$ cat config.mk
export PLATFORM = asap7
export DESIGN_NAME = wb_write_arbiter
export DESIGN_NICKNAME = d
export VERILOG_FILES = /design/src/rtl/wb_write_arbiter.sv
export SDC_FILE = /design/constraint.sdc
export NUM_CORES = 1
export LEC_CHECK = 0
export ABC_AREA = 0
export ABC_CLOCK_PERIOD_IN_PS = 790
export BUFFER_PORTS_ARGS = -buffer_cell BUFx2_ASAP7_75t_R
export CORE_ASPECT_RATIO = 0.6
export CORE_MARGIN = 2
export CORE_UTILIZATION = 40
export CORNER = TC
export CTS_CLUSTER_SIZE = 30
export DETAILED_ROUTE_END_ITERATION = 10
export GPL_TIMING_DRIVEN = 0
export SLEW_MARGIN = 5
export SYNTH_ARGS = -nofsm -noshare
export SYNTH_HDL_FRONTEND = slang
export SYNTH_SLANG_ARGS = --single-unit
$ cat constraint.sdc
# times in ps, capacitances in fF
create_clock -name clk -period 790 [get_ports clk]
set_clock_uncertainty 20 [all_clocks]
set_input_delay 39.5 -clock clk [delete_from_list [all_inputs] [get_ports clk]]
set_output_delay 39.5 -clock clk [all_outputs]
set_load 5 [all_outputs]
$ cat src/rtl/wb_write_arbiter.sv
// Writeback arbiter: merges single-cycle ALU results and buffered LSU results onto the
// register file write port. Optional macro WB_PEND_LOOKUP_EN enables the pending-write lookup.
module wb_write_arbiter #(
    parameter int DEPTH      = 4,
    parameter int STARVE_MAX = 3
) (
    input  logic                       clk,
    input  logic                       rst,
    input  logic                       alu_valid,
    input  logic [4:0]                 alu_rd,
    input  logic [31:0]                alu_data,
    output logic                       alu_hold,
    input  logic                       lsu_valid,
    input  logic [4:0]                 lsu_rd,
    input  logic [31:0]                lsu_data,
    output logic                       lsu_ready,
    output logic                       RegWrite,
    output logic [4:0]                 WriteRegister,
    output logic [31:0]                WriteData,
    output logic [$clog2(DEPTH+1)-1:0] buf_count,
    input  logic [4:0]                 pend_query_rd,
    output logic                       pend_hit,
    output logic [31:0]                pend_data
);
    localparam int PW = $clog2(DEPTH);
    localparam int CW = $clog2(DEPTH + 1);
    localparam int SW = (STARVE_MAX < 1) ? 1 : $clog2(STARVE_MAX + 1);
    localparam logic [CW-1:0] FULL_CNT   = CW'(DEPTH);
    localparam logic [SW-1:0] STARVE_LIM = SW'(STARVE_MAX);

    logic [DEPTH-1:0] live_q, live_d;
    logic [4:0]       rd_q   [DEPTH];
    logic [4:0]       rd_d   [DEPTH];
    logic [31:0]      data_q [DEPTH];
    logic [31:0]      data_d [DEPTH];
    logic [PW-1:0]    wr_ptr_q, wr_ptr_d, rd_ptr_q, rd_ptr_d;
    logic [CW-1:0]    count_q, count_d;
    logic [SW-1:0]    starve_q, starve_d;
    logic             reg_write_q, reg_write_d;
    logic [4:0]       wreg_q, wreg_d;
    logic [31:0]      wdata_q, wdata_d;

    logic empty, alu_wr, lsu_acc, push, pop;

    assign empty     = (count_q == '0);
    assign alu_hold  = (starve_q == STARVE_LIM) && !empty;
    assign lsu_ready = (count_q != FULL_CNT);
    assign alu_wr    = alu_valid && !alu_hold && (alu_rd != 5'd0);
    assign lsu_acc   = lsu_valid && lsu_ready;
    // A same-cycle LSU write to the ALU's rd is older than the ALU write, so it is dropped.
    assign push      = lsu_acc && (lsu_rd != 5'd0) && !(alu_wr && (lsu_rd == alu_rd));
    assign pop       = !alu_wr && !empty;

    always_comb begin
        live_d      = live_q;
        rd_d        = rd_q;
        data_d      = data_q;
        wr_ptr_d    = wr_ptr_q;
        rd_ptr_d    = rd_ptr_q;
        count_d     = count_q;
        starve_d    = starve_q;
        reg_write_d = 1'b0;
        wreg_d      = wreg_q;
        wdata_d     = wdata_q;

        if (alu_wr) begin
            for (int i = 0; i < DEPTH; i++) begin
                if (rd_q[i] == alu_rd) live_d[i] = 1'b0;
            end
            reg_write_d = 1'b1;
            wreg_d      = alu_rd;
            wdata_d     = alu_data;
        end else if (pop) begin
            if (live_q[rd_ptr_q]) begin
                reg_write_d = 1'b1;
                wreg_d      = rd_q[rd_ptr_q];
                wdata_d     = data_q[rd_ptr_q];
            end
            rd_ptr_d = rd_ptr_q + PW'(1);
        end

        // Push after the squash so a reused slot always starts live.
        if (push) begin
            live_d[wr_ptr_q] = 1'b1;
            rd_d[wr_ptr_q]   = lsu_rd;
            data_d[wr_ptr_q] = lsu_data;
            wr_ptr_d         = wr_ptr_q + PW'(1);
        end

        case ({push, pop})
            2'b10:   count_d = count_q + CW'(1);
            2'b01:   count_d = count_q - CW'(1);
            default: count_d = count_q;
        endcase

        if (pop || empty)
            starve_d = '0;
        else if (alu_wr)
            starve_d = starve_q + SW'(1);
    end

    always_ff @(posedge clk or posedge rst) begin
        if (rst) begin
            live_q      <= '0;
            wr_ptr_q    <= '0;
            rd_ptr_q    <= '0;
            count_q     <= '0;
            starve_q    <= '0;
            reg_write_q <= 1'b0;
            wreg_q      <= '0;
            wdata_q     <= '0;
            for (int i = 0; i < DEPTH; i++) begin
                rd_q[i]   <= '0;
                data_q[i] <= '0;
            end
        end else begin
            live_q      <= live_d;
            rd_q        <= rd_d;
            data_q      <= data_d;
            wr_ptr_q    <= wr_ptr_d;
            rd_ptr_q    <= rd_ptr_d;
            count_q     <= count_d;
            starve_q    <= starve_d;
            reg_write_q <= reg_write_d;
            wreg_q      <= wreg_d;
            wdata_q     <= wdata_d;
        end
    end

    assign RegWrite      = reg_write_q;
    assign WriteRegister = wreg_q;
    assign WriteData     = wdata_q;
    assign buf_count     = count_q;

`ifdef WB_PEND_LOOKUP_EN
    logic [PW-1:0] idx;

    // Scan oldest to youngest so the last match left standing is the youngest.
    always_comb begin
        pend_hit  = 1'b0;
        pend_data = '0;
        idx       = '0;
        for (int i = 0; i < DEPTH; i++) begin
            idx = rd_ptr_q + PW'(i);
            if ((CW'(i) < count_q) && live_q[idx] && (rd_q[idx] == pend_query_rd) &&
                (pend_query_rd != 5'd0)) begin
                pend_hit  = 1'b1;
                pend_data = data_q[idx];
            end
        end
    end
`else
    logic unused_query;
    assign unused_query = ^pend_query_rd;
    assign pend_hit     = 1'b0;
    assign pend_data    = '0;
`endif

endmodule

==> flow_summary.ini, run 1 <==
[outcome]
run_status = finished clean

[floorplan]
io_pins = 159
core_area_sq_um = 398
rows = 57
initial_core_util = 0.406
dieArea_sq_um = 587
die_h_um = 19.6
fp.dieW_um = 30.0

[critical_path]
crit_fanout = 10
cpMaxStageDelayCell = DFFASRHQNx1
crit_required_ps = 831
start_kind = flop
critical_path_buf_inv_count = 4
cp.arrival_ps = 414
crit_family = buffers and inverters
cpPeakStageDelay_ps = 80
path_cells = AND2x2, AO221x1, BUFx2, AO211x2, BUFx6f, BUFx12f, NAND2x1, OA21x2, BUFx2
critPathMostFrequentCell = BUFx2
setup.worst_path.class = reg -> reg
cp-end-kind = flop

[detailed_routing]
vias_per_cell = 6.85
num_vias = 12600
ant_nets = 0
wirelength_um = 4460
drcViolationCount = 0
drt_iter0_drc = 336
wl_per_cell_um = 2.42
firstDrtPassIters = 6

[logic_synthesis]
netlist_area_sq_um = 162
synth.most_common_cell = NAND2x1
ys_seq_area_frac = 0.466
yosysTopAreaCell = DFFASRHQNx1
synthTopCellsByArea = DFFASRHQNx1 (47%), OA21x2 (13%), NAND2x1 (13%)
synth_top_area_share = 0.466
synth_cells = 1126
yosys_warnings = 1
ys_async_sr_fraction = 1.00
synth_commonest_cells = NAND2x1 (241), OA21x2 (207), DFFASRHQNx1 (199)
synth_ff_type = DFFASRHQNx1
yosysUniqueCellTypes = 33
syn_avg_cell_area_sq_um = 0.144
synth-seq-cells = 199

[pwr]
power.density_nw_per_um2 = 9340
ir_worst_vdd_mv = 3.59
leakage_uw = 0.151

[finish]
area_delta_synth_final_pct = 28.3
n_antenna_cell = 0
final_nets = 1772
post_route_cells_drive_above_1_share = 0.476
final_util = 0.522

[global_routing]
grt_pass1_wl_um = 6550
grt.overflow.total = 0
grt_use_total = 0.0898
grt_pass1_vias = 11000
grt_max_degree = 51

[placed_design]
gp_congestion = 0.569
place_hpwl_um = 3150
io_buffer_count = 115
dp_worst_setup_slack_ps = 431

[sta]
rsz0062_at_grt = no
slew_headroom = 0.541
fin_ws_ps = 417
finalSetupViolCount = 0
drv_slew = 0
fin_crit_ps = 373
fmax_mhz = 2680
finalHoldViolations = 0
min_period_over_period = 0.472
tightest_slew_ps = 147

[cts]
tritoncts = done
clock_sinks = 199
cts_resized = 0
htree_levels = 4
cts_root_buf = BUFx8
cts_buffer_depth = 2
clk_transition_reported_paths_ps = 15
cts_buffers = 17
worstSkewPairLatency_ps = 82
postCtsSetupBuffers = 0
hold_buffers = 193

[hold_path]
hp-class = in -> reg

[job]
max_cap_viol_count = 0
[final timing paths]
path                                             end  slack [ps]  cells past startpoint                      from
min                           data_q[32]$_DFFE_PP0P_           2                      4               lsu_data[0]
max reg2reg                    data_q[6]$_DFFE_PP0P_         417                      9  buf_count[1]$_DFFE_PP0P_
min reg2reg                      live_q[1]$_DFF_PP0_          47                      2       live_q[1]$_DFF_PP0_
max in group asynchronous      data_q[8]$_DFFE_PP0P_         590                      8                       rst
max                            data_q[6]$_DFFE_PP0P_         417                      9  buf_count[1]$_DFFE_PP0P_
min in group asynchronous  WriteData[23]$_DFFE_PP0P_          10                      6                       rst
[cell type report]
class | count | area [sq um]
plain buffers | 118 | 10.8
clock buffers | 20 | 5.89
clock inverters | 12 | 1.31
fillers | 2220 | 190
inverters | 123 | 5.44
multi-input cells | 684 | 70.1
flip-flops and latches | 199 | 75.4
well taps | 143 | 4.17
tie cells | 232 | 10.1
repair buffers | 314 | 24.3
[flip-flops by register name, summed over array words and instances, names as in the netlist]
register,flops
rd_q,20
buf_count,3
wr_ptr_q,2
WriteData,32
starve_q,2
data_q,128
RegWrite,1
WriteRegister,5
rd_ptr_q,2
live_q,4
[worst register-to-register path, delay by kind of cell (launching register included)]
kind                   cells  stage delay [ps]
flip-flops                 1               80
buffers and inverters      4              105
AO/OA/AOI/OAI              3               89
AND/OR/NAND/NOR            2               58
[cell usage in the layout (no fill, tap or decap), types with 16 or more instances in the layout]
| master | instances |
|---|---|
| DFFASRHQNx1 | 199 |
| BUFx16f | 16 |
| NAND2x1 | 241 |
| OR3x1 | 70 |
| OA211x2 | 79 |
| BUFx2 | 392 |
| TIELOx1 | 33 |
| INVx1 | 121 |
| XOR2x2 | 20 |
| BUFx3 | 23 |
| TIEHIx1 | 199 |
| OA21x2 | 207 |
[per-layer routing]
metal | up-vias | routed length (um) | global-route usage
M1 | 4549 | - | -
M3 | 877 | 1980 | 0.163
M2 | 7067 | 1860 | 0.234
M6 | 0 | 0 | 0
M4 | 144 | 470 | 0.0225
M5 | 0 | 159 | 0.0223
M7 | - | 0 | 0
[per-stage QoR]
stage          area (sq um)  total power [uW]  std cells  setup TNS (ps)  hold slack, ps
2_1_floorplan           172              1440       1356               0            30.2
3_3_place_gp            184              1610       1614           -2127            47.4
3_5_place_dp            186              1610       1618               0            39.9
4_1_cts                 207              1940       1843               0           0.215
5_1_grt                 208              2000       1845               0           0.281
6_report                208              1940       1845               0            2.07
[power by group]
group	total, uW	internal, uW	switching [uW]
clock	295	166	130
combinational	1020	519	499
sequential	627	520	107
total	1940	1200	736
[cells by family after synthesis]
| group | synth area share |
|---|---|
| AO/OA/AOI/OAI | 0.218 |
| XOR/XNOR | 0.0287 |
| buffers and inverters | 0.100 |
| flip-flops | 0.466 |
| other | 0.000541 |
| AND/OR/NAND/NOR | 0.187 |
Note: power is estimated with default switching activity, not from simulation.
==> run 2, diff against run 1 <==
- ABC_CLOCK_PERIOD_IN_PS: 790 -> 390
- clock period: 790 -> 390 ps (I/O delays scaled with it)
==> run 2 against run 1 <==
  * Clock power is 110% higher
  * Setup slack worse by 400 ps
  * Via count is 3.1% higher
  * Routed wire length is 1.2% higher
  * Die area stayed put
  * Non-clock buffer count is 102 higher
  * Power is 110% higher
  * Sequential power is 100% higher
  * Fmax is 0.97% higher
  * Sequential share of layout area is 1.2 points lower
  * Global-route usage is 0.24 points higher
  * Critical path type unchanged
  * Critical endpoint is now data_q[110]$_DFFE_PP0P_
==> flow_summary.ini, run 2 (synthesized netlist as in run 1, its figures left out) <==
[sta]
drv_slew = 0
finalSetupViolCount = 0
min_period_over_period = 0.947
fmax_mhz = 2710
finalHoldViolations = 0
slew_headroom = 0.583
fin_crit_ps = 369
tightest_slew_ps = 134
rsz0062_at_grt = no

[cts]
cts_buffer_depth = 2
htree_levels = 4
tritoncts = done
cts_root_buf = BUFx8
clk_transition_reported_paths_ps = 15
worstSkewPairLatency_ps = 81
cts_buffers = 17
clock_sinks = 199

[outcome]
run_status = finished clean

[finish]
finish.instance_area_sq_um = 215
multi_input_area_sq_um = 70.1
fillers = 2209
final_common_cell = BUFx2
area_delta_synth_final_pct = 32.7
largest_reg_flops = 128
instances_no_fill = 1947
n_antenna_cell = 0
register_area_sq_um = 75.4
post_route_cells_drive_above_1_share = 0.506
final_nets = 1874
largest_register = data_q
final_cell_mix = BUFx2 (495), NAND2x1 (241), OA21x2 (207)

[placed_design]
io_buffer_count = 115
place_area_sq_um = 185
place_hpwl_um = 3140
gp_congestion = 0.565
post-place-cells = 1616

[critical_path]
cp-end-kind = flop
setup.worst_path.class = reg -> reg
crit_required_ps = 430
start_kind = flop
rr_startpoint = buf_count[1]$_DFFE_PP0P_
worstSetupStartpoint = buf_count[1]$_DFFE_PP0P_
regToRegEndpoint = data_q[110]$_DFFE_PP0P_
cp.arrival_ps = 410
crit_end = data_q[110]$_DFFE_PP0P_
crit_fanout = 10
ff2ff_path_depth = 9
r2r_slack_ps = 21

[global_routing]
grt_max_degree = 71
grt_pass1_wl_um = 6760
grt_pass1_vias = 12000
grt_use_total = 0.0921
grt.overflow.total = 0

[job]
max_cap_viol_count = 0

[floorplan]
io_pins = 159
dieArea_sq_um = 587
rows = 57
fp.dieW_um = 30.0
initial_core_util = 0.406
core_area_sq_um = 398
die_h_um = 19.6

[detailed_routing]
ant_nets = 0
wirelength_um = 4520
vias_per_cell = 6.69
firstDrtPassIters = 4
drcViolationCount = 0
drt_iter0_drc = 278
wl_per_cell_um = 2.32
num_vias = 13000

[pwr]
leakage_uw = 0.158
ir_worst_vdd_mv = 6.71
power.density_nw_per_um2 = 18800

[hold_path]
hp-class = in -> reg
run 2: changes by cell type in the layout (fill, tap and decap cells not counted):
cell | previous run | this run
BUFx2 | 392 | 495
BUFx8 | 2 | 6
BUFx24 | 4 | 2
INVx3 | 4 | 2
BUFx3 | 23 | 24
INVx5 | 2 | 1
INVx6 | 2 | 1
run 2: worst min path at each step:
stage / from / endpoint / slack [ps] / cells after the start
global route: lsu_data[30] / data_q[30]$_DFFE_PP0P_ / 2 / 5
detailed placement: lsu_data[21] / data_q[21]$_DFFE_PP0P_ / 32 / 2
floorplan: lsu_rd[4] / rd_q[19]$_DFFE_PP0P_ / 10 / 1
CTS: alu_data[6] / WriteData[6]$_DFFE_PP0P_ / 0.1 / 5
finish: alu_rd[3] / WriteRegister[3]$_DFFE_PP0P_ / 3 / 5
global placement: lsu_data[4] / data_q[4]$_DFFE_PP0P_ / 32 / 2
run 2: cell type report:
cell class,instances,area share
Sequential cell,199,0.351
Multi-Input combinational cell,684,0.326
Timing Repair Buffer,417,0.146
Buffer,117,0.0501
Tie cell,232,0.0473
Clock buffer,24,0.0302
Inverter,123,0.0255
Tap cell,143,0.0194
Clock inverter,8,0.00428
run 2: power by group:
group / switching (uW) / internal (uW)
sequential: 215 / 1050
clock: 251 / 357
combinational: 1040 / 1120
total: 1500 / 2530
run 2: what timing repair did:
action                                  4_1_cts  5_1_grt
setup buffers                                 0        1
endpoints found under the setup margin        0        2
endpoints found under the hold margin       257        1
hold buffers                                298        1
run 2: routing by layer:
layer / wire length [um] / GRT usage
M2: 1800 / 0.227
M3: 2020 / 0.171
M4: 543 / 0.0327
M5: 159 / 0.0223
M6: 0 / 0
M7: 0 / 0
run 2: worst max-delay path, cell delays in order (launching register included):
cell and delay [ps]:
DFFASRHQNx1 79, AND2x2 39, AO221x1 32, BUFx2 28, AO211x2 32, BUFx6f 26
BUFx12f 29, NAND2x1 12, OA21x2 23, BUFx2 17
run 2: through the flow:
| step | power [uW] | setup TNS, ps | hold slack (ps) | utilization | setup slack (ps) |
|---|---|---|---|---|---|
| finish | 4030 | 0 | 3.10 | 0.539 | 20.5 |
| global route | 4170 | 0 | 1.62 | 0.539 | 9.16 |
| CTS | 4030 | 0 | 0.139 | 0.539 | 17.0 |
| detailed placement | 3260 | 0 | 31.8 | 0.466 | 33.6 |
| global placement | 3250 | -5299 | 32.0 | 0.463 | -46.6 |
| floorplan | 2920 | 0 | 10.2 | - | 74.5 |
